--- src/rtl/key_debounce_multi_pkg.sv ---
// Shared types and helpers for the multi-key debouncer.
// Contents: key_st_t channel state enum, MS_PER_S, tick_div() for the 1 ms prescaler.
package key_pkg;

   typedef enum logic [1:0] {
      REL = 2'd0,
      PRS = 2'd1,
      LNG = 2'd2
   } key_st_t;

   localparam int unsigned MS_PER_S = 1000;

   // Clock cycles per 1 ms tick.
   function automatic int unsigned tick_div(input int unsigned clk_hz);
      return clk_hz / MS_PER_S;
   endfunction

endpackage

--- src/rtl/key_debounce_multi_ms_tick_gen.sv ---
// Shared 1 ms prescaler: tick is high for one cycle every DIV cycles.
// Ports: clk, rst (sync, active-high), tick (registered pulse).
module ms_tick_gen #(
   parameter int unsigned DIV = 50_000
) (
   input  logic clk,
   input  logic rst,
   output logic tick
);

   localparam int unsigned CW = (DIV > 1) ? $clog2(DIV) : 1;
   localparam logic [CW-1:0] LAST = CW'(DIV - 1);

   logic [CW-1:0] cnt;

   // Free-running divider, tick registered on wrap.
   always_ff @(posedge clk) begin
      if (rst) begin
         cnt  <= '0;
         tick <= 1'b0;
      end else if (cnt == LAST) begin
         cnt  <= '0;
         tick <= 1'b1;
      end else begin
         cnt  <= cnt + CW'(1);
         tick <= 1'b0;
      end
   end

endmodule

--- src/rtl/key_debounce_multi.sv ---
// Multi-channel key debouncer and event generator for active-low buttons.
// Ports: clk, rst (sync, active-high), key_in (raw, 1 = released),
//        key_state (debounced level, 1 = pressed), key_press / key_release /
//        key_long / key_repeat (one-cycle event pulses per key).
// Optional: define KEY_AUTOREPEAT_EN to enable key_repeat; otherwise it is 0.
module key_debounce_multi #(
   parameter int unsigned NUM_KEYS    = 4,
   parameter int unsigned CLK_HZ      = 50_000_000,
   parameter int unsigned DEBOUNCE_MS = 10,
   parameter int unsigned LONG_MS     = 1000,
   parameter int unsigned REPEAT_MS   = 200
) (
   input  logic                clk,
   input  logic                rst,
   input  logic [NUM_KEYS-1:0] key_in,
   output logic [NUM_KEYS-1:0] key_state,
   output logic [NUM_KEYS-1:0] key_press,
   output logic [NUM_KEYS-1:0] key_release,
   output logic [NUM_KEYS-1:0] key_long,
   output logic [NUM_KEYS-1:0] key_repeat
);

   import key_pkg::*;

   localparam int unsigned TICK_DIV = tick_div(CLK_HZ);
   localparam int unsigned DEB_W    = $clog2(DEBOUNCE_MS + 1);
   localparam int unsigned HOLD_W   = $clog2(LONG_MS + 1);

   logic tick;

   ms_tick_gen #(.DIV(TICK_DIV)) u_tick (
      .clk  (clk),
      .rst  (rst),
      .tick (tick)
   );

   for (genvar i = 0; i < NUM_KEYS; i++) begin : g_ch
      logic [1:0]        sync_q;
      logic              sync_p;
      logic [DEB_W-1:0]  deb_cnt;
      logic [HOLD_W-1:0] hold_cnt;
      key_st_t           state, state_nx;
      logic              differ_c, acc_c, long_hit_c;
      logic              press_c, release_c, long_c, repeat_c;
      logic              state_q, press_q, release_q, long_q, repeat_q;

      // Two-flop synchronizer, idles released.
      always_ff @(posedge clk) begin
         if (rst) sync_q <= 2'b11;
         else     sync_q <= {sync_q[0], key_in[i]};
      end

      assign sync_p     = ~sync_q[1];
      assign differ_c   = sync_p != (state != REL);
      assign acc_c      = tick && differ_c && (deb_cnt == DEB_W'(DEBOUNCE_MS - 1));
      assign long_hit_c = tick && (state == PRS) && (hold_cnt == HOLD_W'(LONG_MS - 1));

      // Debounce counter: counts ticks the synced level disagrees with the accepted one.
      always_ff @(posedge clk) begin
         if (rst) begin
            deb_cnt <= '0;
         end else if (tick) begin
            if (!differ_c || acc_c) deb_cnt <= '0;
            else                    deb_cnt <= deb_cnt + DEB_W'(1);
         end
      end

      // Hold counter: held at 0 while released, saturates at LONG_MS.
      always_ff @(posedge clk) begin
         if (rst || (state == REL)) begin
            hold_cnt <= '0;
         end else if (tick && (hold_cnt != HOLD_W'(LONG_MS))) begin
            hold_cnt <= hold_cnt + HOLD_W'(1);
         end
      end

      // State register.
      always_ff @(posedge clk) begin
         if (rst) state <= REL;
         else     state <= state_nx;
      end

      // Next state: release acceptance takes priority over the long threshold.
      always_comb begin
         state_nx = state;
         unique case (state)
            REL:     if (acc_c) state_nx = PRS;
            PRS:     if (acc_c) state_nx = REL;
                     else if (long_hit_c) state_nx = LNG;
            LNG:     if (acc_c) state_nx = REL;
            default: state_nx = REL;
         endcase
      end

      // Event decode.
      always_comb begin
         press_c   = 1'b0;
         release_c = 1'b0;
         long_c    = 1'b0;
         unique case (state)
            REL: press_c = acc_c;
            PRS: begin
               release_c = acc_c;
               long_c    = long_hit_c && !acc_c;
            end
            LNG: release_c = acc_c;
            default: ;
         endcase
      end

`ifdef KEY_AUTOREPEAT_EN
      localparam int unsigned REP_W = $clog2(REPEAT_MS + 1);
      logic [REP_W-1:0] rep_cnt;
      logic             rep_wrap_c;

      assign rep_wrap_c = rep_cnt == REP_W'(REPEAT_MS - 1);
      assign repeat_c   = tick && (state == LNG) && !acc_c && rep_wrap_c;

      // Repeat interval counter, restarts on every entry to LNG.
      always_ff @(posedge clk) begin
         if (rst || (state != LNG)) begin
            rep_cnt <= '0;
         end else if (tick) begin
            if (rep_wrap_c) rep_cnt <= '0;
            else            rep_cnt <= rep_cnt + REP_W'(1);
         end
      end
`else
      assign repeat_c = 1'b0;
`endif

      // Registered outputs.
      always_ff @(posedge clk) begin
         if (rst) begin
            state_q   <= 1'b0;
            press_q   <= 1'b0;
            release_q <= 1'b0;
            long_q    <= 1'b0;
            repeat_q  <= 1'b0;
         end else begin
            state_q   <= state_nx != REL;
            press_q   <= press_c;
            release_q <= release_c;
            long_q    <= long_c;
            repeat_q  <= repeat_c;
         end
      end

      assign key_state[i]   = state_q;
      assign key_press[i]   = press_q;
      assign key_release[i] = release_q;
      assign key_long[i]    = long_q;
      assign key_repeat[i]  = repeat_q;
   end

endmodule

--- config.mk ---
export PLATFORM = ihp-sg13g2
export DESIGN_NAME = key_debounce_multi
export DESIGN_NICKNAME = d
export VERILOG_FILES = /design/src/rtl/key_debounce_multi_pkg.sv /design/src/rtl/key_debounce_multi_ms_tick_gen.sv /design/src/rtl/key_debounce_multi.sv
export SDC_FILE = /design/constraint.sdc
export NUM_CORES = 1
export LEC_CHECK = 0
export BUFFER_PORTS_ARGS = -buffer_cell sg13g2_buf_2
export CORE_AREA = 24 24 187 125
export CTS_BUF_LIST = sg13g2_buf_16
export CTS_CLUSTER_SIZE = 6
export DETAILED_ROUTE_END_ITERATION = 10
export DIE_AREA = 0 0 211 149
export PLACE_DENSITY = 0.9
export REMOVE_ABC_BUFFERS = 1
export SYNTH_ARGS = -nofsm -noshare
export SYNTH_HDL_FRONTEND = slang
export SYNTH_SLANG_ARGS = --single-unit
--- constraint.sdc ---
create_clock -name clk -period 1.3 [get_ports clk]
set_clock_uncertainty 0.05 [all_clocks]
set_input_delay 0.13 -clock clk [delete_from_list [all_inputs] [get_ports clk]]
set_output_delay 0.13 -clock clk [all_outputs]
set_load 0.01 [all_outputs]
Yosys cells after proc, flatten, opt, wreduce, memory -nomap -nowiden
Index checks and enable logic that the tools add are counted.
{ "word_totals": {"out_inout_bits": 20, "word_cells": 178, "register_bits": 105} }
{ "op_classes": {"bitwise_logic": 16, "muxes": 25, "n_reduce_logical": 69, "eq_ne": 25, "n_addsub": 9} }
{ "ops": {"columns": ["op", "n"], "rows": [
  ["adder 10 x 1 -> 10 bit, second input constant", 4],
  ["== test 10 bit, second input constant", 4],
  ["!= test 10 bit, second input constant", 4],
  ["OR reduction 2 bit", 17],
  ["two-way mux 2 bit", 16],
  ["logical AND 1 bit", 24],
  ["one-hot mux 2 bit (3 select lines)", 4],
  ["adder 16 x 1 -> 16 bit, second input constant", 1],
  ["adder 4 x 1 -> 4 bit, second input constant", 4],
  ["== test 16 bit, second input constant", 1],
  ["== test 4 bit, second input constant", 4],
  ["two-way mux 4 bit", 4],
  ["inverter 1 bit", 16],
  ["nonzero test 2 bit", 8],
  ["== test 2 x 1 -> 1 bit, second input constant", 4],
  ["== test 2 bit, second input constant", 4],
  ["zero test 1 bit", 8],
  ["zero test 2 bit", 4],
  ["logical OR 1 bit", 8],
  ["!= test 1 bit", 4],
  ["two-way mux 1 bit", 1]
]} }

Longest topological paths before layout
Gate-level depths: netlist of the first run.
{ "logic_depth": {"ltp_word": 7, "depth_mapped": 7, "mapped_depth_nobuf": 4} }

Hierarchy
A second synthesis of the first run with hierarchy kept.
{ "unflattened": {"hier_cells": 521, "hier_area_um2": 9213.5} }
{ "modules_own_cells": {"columns": ["module", "cells_each", "seq_area_each_um2", "instances", "area_each_um2"], "rows": [
  ["key_debounce_multi", 436, 4311.0, 1, 7662.2],
  ["ms_tick_gen", 85, 832.8, 1, 1551.3]
]} }

Worst setup path after synthesis of the first run
No wires, ideal clock.
{ "synth_path": {"kind": "reg-to-reg", "start": "register u_tick.tick", "end": "register g_ch[3].hold_cnt[9]", "slack_ns": 0.248, "required_time_ns": 1.126, "t_arrival_ns": 0.878, "stages_incl_launch_ff": 7, "setup_time_ns": 0.124, "path_cell_list": "dfrbpq_1 -> buf_16 -> buf_16 -> nand4_1 -> nor4_2 -> xnor2_1 -> nor2_1"} }
{ "synth_between": {"elab_chain_cells": 1} }
{ "synth_lines": {"columns": ["item", "line_no", "source"], "rows": [
  ["from (decl)", "key_debounce_multi_ms_tick_gen.sv:8", "output logic tick"],
  ["from (signal assigned)", "key_debounce_multi_ms_tick_gen.sv:20", "tick <= 1'b0;"],
  ["from (signal assigned)", "key_debounce_multi_ms_tick_gen.sv:23", "tick <= 1'b1;"],
  ["from (signal assigned)", "key_debounce_multi_ms_tick_gen.sv:26", "tick <= 1'b0;"],
  ["logical AND 1 bit", "key_debounce_multi.sv:72", "end else if (tick && (hold_cnt != HOLD_W'(LONG_MS))) begin"],
  ["to (signal assigned)", "key_debounce_multi.sv:73", "hold_cnt <= hold_cnt + HOLD_W'(1);"],
  ["to (decl)", "key_debounce_multi.sv:41", "logic [HOLD_W-1:0] hold_cnt;"]
]} }
No other way between the ends.
A chain may end at the register's enable or synchronous reset.

Final worst setup path of the first run
{ "layout_path": {"start": "register u_tick.tick", "end": "register g_ch[2].state_q"} }
{ "layout_between": {"elab_chain_cells": 6} }
{ "layout_lines": {"columns": ["item", "line_no", "source"], "rows": [
  ["logical AND 1 bit (2 in a row)", "key_debounce_multi.sv:56", "assign long_hit_c = tick && (state == PRS) && (hold_cnt == HOLD_W'(LONG_MS - 1));"],
  ["two-way mux 2 bit", "key_debounce_multi.sv:89", "else if (long_hit_c) state_nx = LNG;"],
  ["two-way mux 2 bit", "key_debounce_multi.sv:88", "PRS: if (acc_c) state_nx = REL;"],
  ["one-hot mux 2 bit (3 select lines) *", "key_debounce_multi.sv:86", "unique case (state)"],
  ["nonzero test 2 bit *", "key_debounce_multi.sv:141", "state_q <= state_nx != REL;"],
  ["to (signal assigned)", "key_debounce_multi.sv:135", "state_q <= 1'b0;"],
  ["to (signal assigned)", "key_debounce_multi.sv:141", null],
  ["to (decl)", "key_debounce_multi.sv:45", "logic state_q, press_q, release_q, long_q, repeat_q;"]
]} }
Mark *: on every way between the ends. The rest lies on a longest branch, timed or not.

==> impl_results.md, run 1 <==
- Post-route DRC violation count: 0
- DRT Pass-1 Iters: 4
- Worst skew pair latency: 220 ps
- CTS max path bufs: 2
- Final TNS setup: 0 ps
- Slew Viols, Final: 0
- Top-count cell post-synth: dfrbpq_1
- Util after Layout: 67.7%
- Initial core utilization: 58.5%
- Final nets: 654
- Dpl ws: 50.6 ps
- Cell area after layout: 0.0108 mm^2
- Pwr dens: 673 mW/mm^2
- Global-route wire length before repair: 23.2 mm
- Final period utilization: 91.8%
- Crit-path cells: buf_2 > nand2_1 > or4_1 > buf_1 > a21o_1 > a21oi_1
- Die area: 0.0314 mm^2
- Placer Congestion: 0.477
- Sequential-to-total area share from yosys stat: 55.0%
- Hold_buf cts: 0
- Min-delay worst type: primary input to register
- Switching Share: 13.6%
- RSZ-0062 raised after global routing: false
- Routed wire per std cell: 20.9 um
- Die width: 211 um
- Final ANT Viol Nets: 0
- Final Hold Fails: 0
- Number of antenna diodes: 0
- Htree depth: 4
- Combinational Power Share: 1.3%
- Post-synthesis cell area: 0.00935 mm^2
- Core area: 0.0160 mm^2
- Multi-input combinational cell area: 0.00358 mm^2
- CP peak stage delay: 260 ps
- Metal2 Routed Length: 7.80 mm
- Gr ovfl total: 0
- Failing checks: fanout limit
- Tap Cells: 0
- Leakage dissipation: 385 nW
- CTS Buf Count: 17
- Clock power share: 38.6%
- Placement Cell Area: 0.00997 mm^2
- Seq cells post-synth: 105
- Final min period: 1190 ps
- Pint: 6.30 mW
- Synth Flop Type: dfrbpq_1
- Post-synth top area share: 55.0%
- Max-fanout violation count: 1
- CP Launch Type: register
- Post-DP HPWL: 10.0 mm
- Most instantiated cells after synthesis: dfrbpq_1, nor2_1, nand2_1
- WL Metal4: 320 um
- Syn avg cell area: 17.7 um^2
- Mapped Cells: 528
- Vias/cell: 5.67
- Synth-to-layout area growth: 15.8%
- Arrival time worst endpoint: 1230 ps
- Fillers: 724
- # clock sinks: 105
- TritonCTS clock tree: built
- Netlist cell types: 30
- Sw Pwr: 0.991 mW
- Max cap viols: 0
- Crit-path slowest cell: or4_1
- Worst ir drop on vdd: 0.00776 V
- Vias in the first global route: 3905
- Initial antenna violation count: 0
- Total track usage: 6.24%
- Seq pwr share: 60.2%
- Critical Path RT: 1340 ps
- Share of cells above drive strength 1: 7.66%
- Die height: 149 um
- Yosys warns: 1
- Row count: 26
- Status: finished, violations left
- Post-Route WL: 13.7 mm
- Setup crit end kind: register
- Final worst slack: 107 ps
- FMAX: 0.838 GHz
- Largest cells by area after synthesis: dfrbpq_1, xnor2_1, nor2_1
- Vias: 3701
- CP Max Fanout: 7
- CTS clk-pin slew, worst paths: 20 ps
- Port Buffers: 21
- Pin count of the biggest net entering global routing: 17
- Final setup fails: 0
- Worst-Margin Slew: 293 ps
- Rel. slew slack: 88.3%
- Post-synth top area cell: dfrbpq_1
- IO Count: 26
- Drt initial violations: 311
- CTS Root Buffer Type: buf_16
- Routed length on Metal3: 5.55 mm
- Register area: 0.00515 mm^2
- Setup CP Type: register to register
-- state kept, by name, summed over array words and instances (netlist names) --
signal / count
u_tick.cnt: 16
g_ch.deb_cnt: 16
g_ch.press_q: 4
g_ch.long_q: 4
g_ch.release_q: 4
g_ch.state_q: 4
g_ch.state: 8
g_ch.hold_cnt: 40
u_tick.tick: 1
g_ch.sync_q: 8
-- final timing paths --
kind / startpoint / endpoint / slack (ps) / depth (start not counted)
min reg2reg: g_ch[0].sync_q[0]$_SDFF_PP1_ / g_ch[0].sync_q[1]$_SDFF_PP1_ / 220 / 1
max: u_tick.tick$_SDFF_PP0_ / g_ch[2].state_q$_SDFF_PP0_ / 110 / 6
min: key_in[1] / g_ch[1].sync_q[0]$_SDFF_PP1_ / 30 / 2
max reg2reg: u_tick.tick$_SDFF_PP0_ / g_ch[2].state_q$_SDFF_PP0_ / 110 / 6
-- power by group through the flow --
stage,Combinational [mW],Clock (mW),Sequential (mW)
after floorplan,0.0540,0,4.42
after global placement,0.0790,0,4.42
after detailed placement,0.0811,0,4.42
after CTS,0.0828,2.86,4.38
after global routing,0.105,2.99,4.38
final,0.0914,2.81,4.39
-- critical path, delay by kind of cell (launching register included) --
kind	cells	cell delay (ps)
and+or+nand+nor	2	370
buffers and inverters	2	230
DFF	1	220
AOI/OAI and AO/OA	2	190
-- final cells by class --
class                   instances  area share [%]
clock buffers                  17            7.12
clock inverters                 7           0.352
inverters                      20            1.01
multi-input cells             350            33.1
flip-flops and latches        105            47.5
tie cells                     109            7.31
repair buffers                 45            3.55
-- layout by cell type, fill, tap and decap left out, types with 6 or more instances in the layout --
| master | synthesis | final |
|---|---|---|
| o21ai_1 | 6 | 6 |
| a21o_1 | 8 | 8 |
| a21oi_1 | 24 | 24 |
| inv_1 | 20 | 27 |
| nor2_1 | 66 | 66 |
| buf_2 | 6 | 28 |
| nand2b_1 | 12 | 12 |
| nand3_1 | 16 | 16 |
| nand2_1 | 43 | 43 |
| buf_16 | 2 | 17 |
| or2_1 | 12 | 12 |
| nor4_1 | 18 | 18 |
| xnor2_1 | 35 | 35 |
| and4_1 | 7 | 7 |
| buf_1 | 40 | 16 |
| nand4_1 | 21 | 21 |
| xor2_1 | 32 | 32 |
| dfrbpq_1 | 105 | 104 |
| nor3_1 | 29 | 29 |
| or4_1 | 6 | 6 |
| tiehi | 1 | 105 |
-- cells by family after synthesis --
family | after synthesis | share of synthesized area, %
and+or+nand+nor | 244 | 23.8
DFF | 105 | 55.0
buffers and inverters | 71 | 6.48
xor gates and xnor gates | 67 | 10.4
AOI/OAI and AO/OA | 39 | 4.15
other | 2 | 0.155
-- layer usage --
metal   share of wire, %  up-vias  global-route usage (%)
Metal2                57     1667                    16.9
Metal4               2.3        0                  0.0429
Metal5                 0        -                       0
Metal1                 -     1967                       -
Metal3                41       67                    9.00
-- metrics by stage --
stage | instances | total power, mW | hold WS (ps)
detailed placement | 625 | 4.50 | 225
finish | 653 | 7.29 | 31.3
floorplan | 584 | 4.47 | 133
CTS | 649 | 7.33 | 13.8
global placement | 625 | 4.50 | 220
global route | 653 | 7.48 | 13.4
-- what timing repair did --
action / CTS / global route
setup endpoints to repair: 0 / 14
setup buffers: 0 / 4
gates resized for setup: 0 / 3
Note: power is estimated with default switching activity, not from simulation.
==> inputs of run 2 (changes only) <==
--- a/config.mk
+++ b/config.mk
@@ -12,6 +12,7 @@
 export DETAILED_ROUTE_END_ITERATION = 10
 export DIE_AREA = 0 0 211 149
 export PLACE_DENSITY = 0.9
+export RECOVER_POWER = 25
 export REMOVE_ABC_BUFFERS = 1
 export SYNTH_ARGS = -nofsm -noshare
 export SYNTH_HDL_FRONTEND = slang
==> impl_results.md, run 2 (same netlist as run 1, synthesis figures left out) <==
- Status: finished, violations left
- Failing checks: fanout limit
- WL Metal4: 346 um (+8.1%)
- Post-Route WL: 13.6 mm (-0.31%)
- # clock sinks: 105 (unchanged)
- Crit-path cells: buf_2 > nand4_1 > nor4_2 > xnor2_1 > nor2_1
- Pin count of the biggest net entering global routing: 17 (unchanged)
- Rel. slew slack: 87.6% (-0.74 points)
- Hold_buf cts: 0 (unchanged)
- Htree depth: 4 (unchanged)
- Critical Path RT: 1350 ps (about the same)
- Metal2 Routed Length: 7.74 mm (-0.76%)
- Global-route wire length before repair: 23.2 mm (unchanged)
- Clock power share: 38.6% (about the same)
- Biggest register: g_ch.hold_cnt
- Vias: 3702 (+0.027%)
- Initial core utilization: 58.5% (unchanged)
- Pwr dens: 675 mW/mm^2 (+0.30%)
- IO Count: 26 (unchanged)
- Drt initial violations: 291 (-6.4%)
- Dpl ws: 50.6 ps (unchanged)
- Die area: 0.0314 mm^2 (unchanged)
- Total track usage: 6.24% (unchanged)
- Die width: 211 um (unchanged)
- Crit-path leading delay family: simple AND/OR/NAND/NOR gates
- Vias/cell: 5.67 (about the same)
- CP peak stage delay: 280 ps (+20 ps)
- Vias in the first global route: 3905 (unchanged)
- Metal4 usage: 0.0429% (unchanged)
- Die height: 149 um (unchanged)
- Final worst slack: 100 ps (-7.07 ps)
- CTS clk-pin slew, worst paths: 20 ps (about the same)
- CTS Root Buffer Type: buf_16
- Initial antenna violation count: 0 (unchanged)
- DRT Pass-1 Iters: 4 (unchanged)
- CTS max path bufs: 2 (unchanged)
- Arrival time worst endpoint: 1250 ps (+20 ps)
- Final setup fails: 0 (unchanged)
- Final ANT Viol Nets: 0 (unchanged)
- Share of cells above drive strength 1: 4.90% (-2.8 points)
- TritonCTS clock tree: built
- RSZ-0062 raised after global routing: false
- Metal2 global-route usage: 16.9% (unchanged)
- Min-delay worst type: primary input to register
- Crit-path slowest cell: nand4_1
- Placement Cell Area: 0.00997 mm^2 (unchanged)
- Total chip power: 7.29 mW (about the same)
- CTS Buf Count: 17 (unchanged)
- Commonest cells after routing, fill and taps aside: tiehi, dfrbpq_1, nor2_1
- Seq pwr share: 60.2% (about the same)
- Biggest regs: g_ch.hold_cnt (40), g_ch.deb_cnt (16), u_tick.cnt (16)
- Routed wire per std cell: 20.9 um (-0.31%)
- Routed length on Metal3: 5.54 mm (-0.18%)
- Post-route DRC violation count: 0 (unchanged)
- GR peak layer: Metal2
- Worst ir drop on vdd: 0.00775 V (-0.24%)
- Most common cell after layout, fill and taps aside: tiehi
- FMAX: 0.833 GHz (-0.59%)
- Slew Viols, Final: 0 (unchanged)
- Number of antenna diodes: 0 (unchanged)
- Core area: 0.0160 mm^2 (unchanged)
- CP Buf/Inv Count: 1 (-1)
- Sw Pwr: 0.992 mW (about the same)
- Max-fanout violation count: 1 (unchanged)
- Final nets: 654 (unchanged)
- Final Hold Fails: 0 (unchanged)
- GR Util Metal3: 9.00% (unchanged)
- Final TNS setup: 0 ps (unchanged)
- CP Max Fanout: 7 (unchanged)
- Final min period: 1200 ps (+7.07 ps)
- Setup CP Type: register to register
- Switching Share: 13.6% (about the same)
- Pint: 6.30 mW (about the same)
- Worst-Margin Slew: 311 ps (+18.5 ps)
- Post-DP HPWL: 10.0 mm (unchanged)
- Tap Cells: 0 (unchanged)
- Leakage dissipation: 384 nW (about the same)
- Row count: 26 (unchanged)
- CP Launch Type: register
- Combinational Power Share: 1.2% (about the same)
- Cell area after layout: 0.0108 mm^2 (-0.30%)
- Max FFs per register: 40 (unchanged)
- Port Buffers: 21 (unchanged)
- Worst skew pair latency: 220 ps (about the same)
- Placer Congestion: 0.477 (unchanged)
- Gr ovfl total: 0 (unchanged)
- Setup crit end kind: register
- Util after Layout: 67.5% (-0.20 points)
- Synth-to-layout area growth: 15.4%
- Final period utilization: 92.3% (+0.54 points)
- Max cap viols: 0 (unchanged)
-- run 2: cell count changes in the layout (fill, tap and decap cells not counted) --
cell and change:
buf_1 +18, buf_2 -18
-- run 2: metal layers --
metal	share of wire, %	vias to the layer above
Metal2	57	1654
Metal3	41	81
Metal4	2.5	0
Metal1	-	1967
Metal5	0	-
-- run 2: cell type report --
cell class	count	area [um^2]
clock buffer	17	771
clock inverter	7	38.1
fill	730	5200
inverter	20	109
multi-input combinational	350	3580
sequential	105	5150
tie	109	791
timing repair buffer	45	352
-- run 2: through the flow --
stage                     hold WS, ps  instances
final                            31.3        653
after global routing             13.4        653
after CTS                        13.8        649
after detailed placement          225        625
after global placement            220        625
after floorplan                   133        584
-- run 2: path summary, 6_finish.rpt --
path | start | endpoint | slack, ps | cells past startpoint
max | u_tick.tick$_SDFF_PP0_ | g_ch[3].hold_cnt[8]$_SDFFE_PP0P_ | 100 | 5
min | key_in[1] | g_ch[1].sync_q[0]$_SDFF_PP1_ | 30 | 2
max reg2reg | u_tick.tick$_SDFF_PP0_ | g_ch[3].hold_cnt[8]$_SDFFE_PP0P_ | 100 | 5
min reg2reg | g_ch[0].sync_q[0]$_SDFF_PP1_ | g_ch[0].sync_q[1]$_SDFF_PP1_ | 220 | 1
-- run 2: power by group through the flow --
| stage | Clock (mW) | Combinational [mW] | Sequential, mW |
|---|---|---|---|
| floorplan | 0 | 0.0540 | 4.42 |
| global placement | 0 | 0.0790 | 4.42 |
| detailed placement | 0 | 0.0811 | 4.42 |
| CTS | 2.86 | 0.0828 | 4.38 |
| global route | 2.99 | 0.104 | 4.38 |
| finish | 2.81 | 0.0905 | 4.39 |
-- run 2: repair_timing --
item                       4_1_cts  5_1_grt
setup endpoints to repair        0       14
setup buffers                    0        4
gates resized for setup          0        3
==> inputs of run 3 (changes only) <==
--- a/config.mk
+++ b/config.mk
@@ -6,11 +6,11 @@
 export NUM_CORES = 1
 export LEC_CHECK = 0
 export BUFFER_PORTS_ARGS = -buffer_cell sg13g2_buf_2
-export CORE_AREA = 24 24 187 125
+export CORE_AREA = 24 24 157 147
 export CTS_BUF_LIST = sg13g2_buf_16
 export CTS_CLUSTER_SIZE = 6
 export DETAILED_ROUTE_END_ITERATION = 10
-export DIE_AREA = 0 0 211 149
+export DIE_AREA = 0 0 181 171
 export PLACE_DENSITY = 0.9
 export RECOVER_POWER = 25
 export REMOVE_ABC_BUFFERS = 1
==> impl_results.md, run 3 (same netlist as run 1, synthesis figures left out) <==
- Initial antenna violation count: 0 (unchanged)
- Fin cells: 654 (+0.15%)
- Final worst slack: 94.0 ps (-5.97 ps)
- Post-DP HPWL: 9.85 mm (-1.8%)
- Final TNS setup: 0 ps (unchanged)
- Seq pwr share: 60.1% (about the same)
- CTS max path bufs: 2 (unchanged)
- Sw Pwr: 0.998 mW (+0.67%)
- RSZ-0062 raised after global routing: false
- Biggest register: g_ch.hold_cnt
- Placer Congestion: 0.499 (+4.6%)
- Final setup fails: 0 (unchanged)
- Critical Path RT: 1340 ps (about the same)
- Status: finished, violations left
- Slew Viols, Final: 0 (unchanged)
- Switching Share: 13.7% (+0.078 points)
- Dpl ws: 124 ps (+73.3 ps)
- Commonest cells after routing, fill and taps aside: dfrbpq_1, tiehi, nor2_1
- Rel. slew slack: 88.0% (+0.40 points)
- Metal2 Routed Length: 7.50 mm (-3.2%)
- Die area: 0.0310 mm^2 (-1.6%)
- Biggest regs: g_ch.hold_cnt (40), g_ch.deb_cnt (16), u_tick.cnt (16)
- Synth-to-layout area growth: 15.6%
- Clock power share: 38.7% (about the same)
- Core area: 0.0156 mm^2 (-2.6%)
- Post-Route WL: 13.6 mm (-0.28%)
- CTS clk-pin slew, worst paths: 30 ps (about the same)
- CP Launch Type: register
- IO Count: 26 (unchanged)
- CTS Buf Count: 17 (unchanged)
- Pwr dens: 675 mW/mm^2 (about the same)
- Leakage dissipation: 360 nW (-6.4%)
- Post-route DRC violation count: 0 (unchanged)
- Routed wire per std cell: 20.8 um (-0.43%)
- Global-route wire length before repair: 23.0 mm (-1.0%)
- Share of cells above drive strength 1: 4.43% (-0.47 points)
- DRT Pass-1 Iters: 4 (unchanged)
- Worst ir drop on vdd: 0.0183 V (+140%)
- CP Max Fanout: 7 (unchanged)
- Fillers: 687 (-5.9%)
- Final nets: 655 (+0.15%)
- WL Metal4: 536 um (+55%)
- Gr ovfl total: 0 (unchanged)
- Max-fanout violation count: 1 (unchanged)
- Htree depth: 4 (unchanged)
- Final period utilization: 92.8% (+0.46 points)
- Pint: 6.30 mW (about the same)
- Die height: 171 um (+15%)
- Placed cells: 629 (+0.64%)
- Worst-Margin Slew: 301 ps (-9.94 ps)
- # clock sinks: 105 (unchanged)
- Vias in the first global route: 3805 (-2.6%)
- TritonCTS clock tree: built
- Drt initial violations: 202 (-31%)
- Number of antenna diodes: 0 (unchanged)
- Pin count of the biggest net entering global routing: 17 (unchanged)
- Max FFs per register: 40 (unchanged)
- CTS Root Buffer Type: buf_16
- Port Buffers: 21 (unchanged)
- Final min period: 1210 ps (+5.97 ps)
- Min-delay worst type: primary input to register
- Max cap viols: 0 (unchanged)
- Final Hold Fails: 0 (unchanged)
- Vias: 3757 (+1.5%)
- Initial core utilization: 60.0% (+1.5 points)
- Failing checks: fanout limit
- Final ANT Viol Nets: 0 (unchanged)
- Row count: 31 (+19%)
- FMAX: 0.829 GHz (-0.50%)
- Total track usage: 6.23% (-0.0090 points)
- Die width: 181 um (-14%)
- Worst skew pair latency: 220 ps (about the same)
- Combinational Power Share: 1.2% (about the same)
- Arrival time worst endpoint: 1250 ps (about the same)
- Vias/cell: 5.74 (+1.3%)
- Routed length on Metal3: 5.56 mm (+0.29%)
- Setup crit end kind: register
- Tap Cells: 0 (unchanged)
- Setup CP Type: register to register
run 3: cell types whose count changed in the layout (fill, tap and decap cells not counted), sizes merged:
cell | previous run | this run
buf | 62 | 63
run 3: metrics by stage:
stage                     instance area (um^2)  hold WS, ps  power, mW  utilization (%)
final                                    10800         32.2       7.29             69.4
after floorplan                           9630          133       4.47                -
after global placement                   10000          224       4.50             64.3
after CTS                                10800         14.8       7.33             69.5
after global routing                     10800         23.3       7.45             69.4
after detailed placement                 10000          227       4.50             64.3
run 3: final cells by class:
| class | instances | area (um^2) | area share (%) |
|---|---|---|---|
| tie cells | 109 | 791 | 7.32 |
| clock buffers | 17 | 771 | 7.14 |
| clock inverters | 7 | 38.1 | 0.353 |
| flip-flops and latches | 105 | 5140 | 47.6 |
| repair buffers | 46 | 370 | 3.43 |
| inverters | 20 | 109 | 1.01 |
| multi-input cells | 350 | 3580 | 33.2 |
run 3: repair_timing:
| item | in CTS | in global routing |
|---|---|---|
| hold buffers | 0 | 0 |
| gates resized for setup | 0 | 0 |
| setup buffers | 0 | 1 |
| setup endpoints to repair | 0 | 5 |
| hold endpoints to repair | 0 | 0 |
run 3: metal layers:
layer	track usage (%)	up-vias	share of wire [%]
Metal1	-	1973	-
Metal2	16.9	1668	55
Metal3	8.96	116	41
Metal4	0.0738	0	3.9
Metal5	0	-	0
run 3: worst paths after layout:
kind | startpoint | end | slack, ps | cells past startpoint
hold reg to reg | g_ch[3].sync_q[0]$_SDFF_PP1_ | g_ch[3].sync_q[1]$_SDFF_PP1_ | 230 | 1
setup reg to reg | u_tick.tick$_SDFF_PP0_ | g_ch[2].state[1]$_SDFF_PP0_ | 90 | 5
setup / recovery | u_tick.tick$_SDFF_PP0_ | g_ch[2].state[1]$_SDFF_PP0_ | 90 | 5
hold / removal | key_in[0] | g_ch[0].sync_q[0]$_SDFF_PP1_ | 30 | 2
run 3: worst max-delay path: stages (launching register included):
cell and delay (ps):
dfrbpq_1 230, buf_2 150, nand2_1 120, or4_1 260
o21ai_1 200, a21oi_1 70
run 3: power by group through the flow:
stage	clock, mW	combinational, mW	sequential, mW
floorplan	0	0.0540	4.42
global placement	0	0.0787	4.42
detailed placement	0	0.0810	4.42
CTS	2.86	0.0813	4.38
global route	2.97	0.103	4.38
finish	2.82	0.0888	4.39
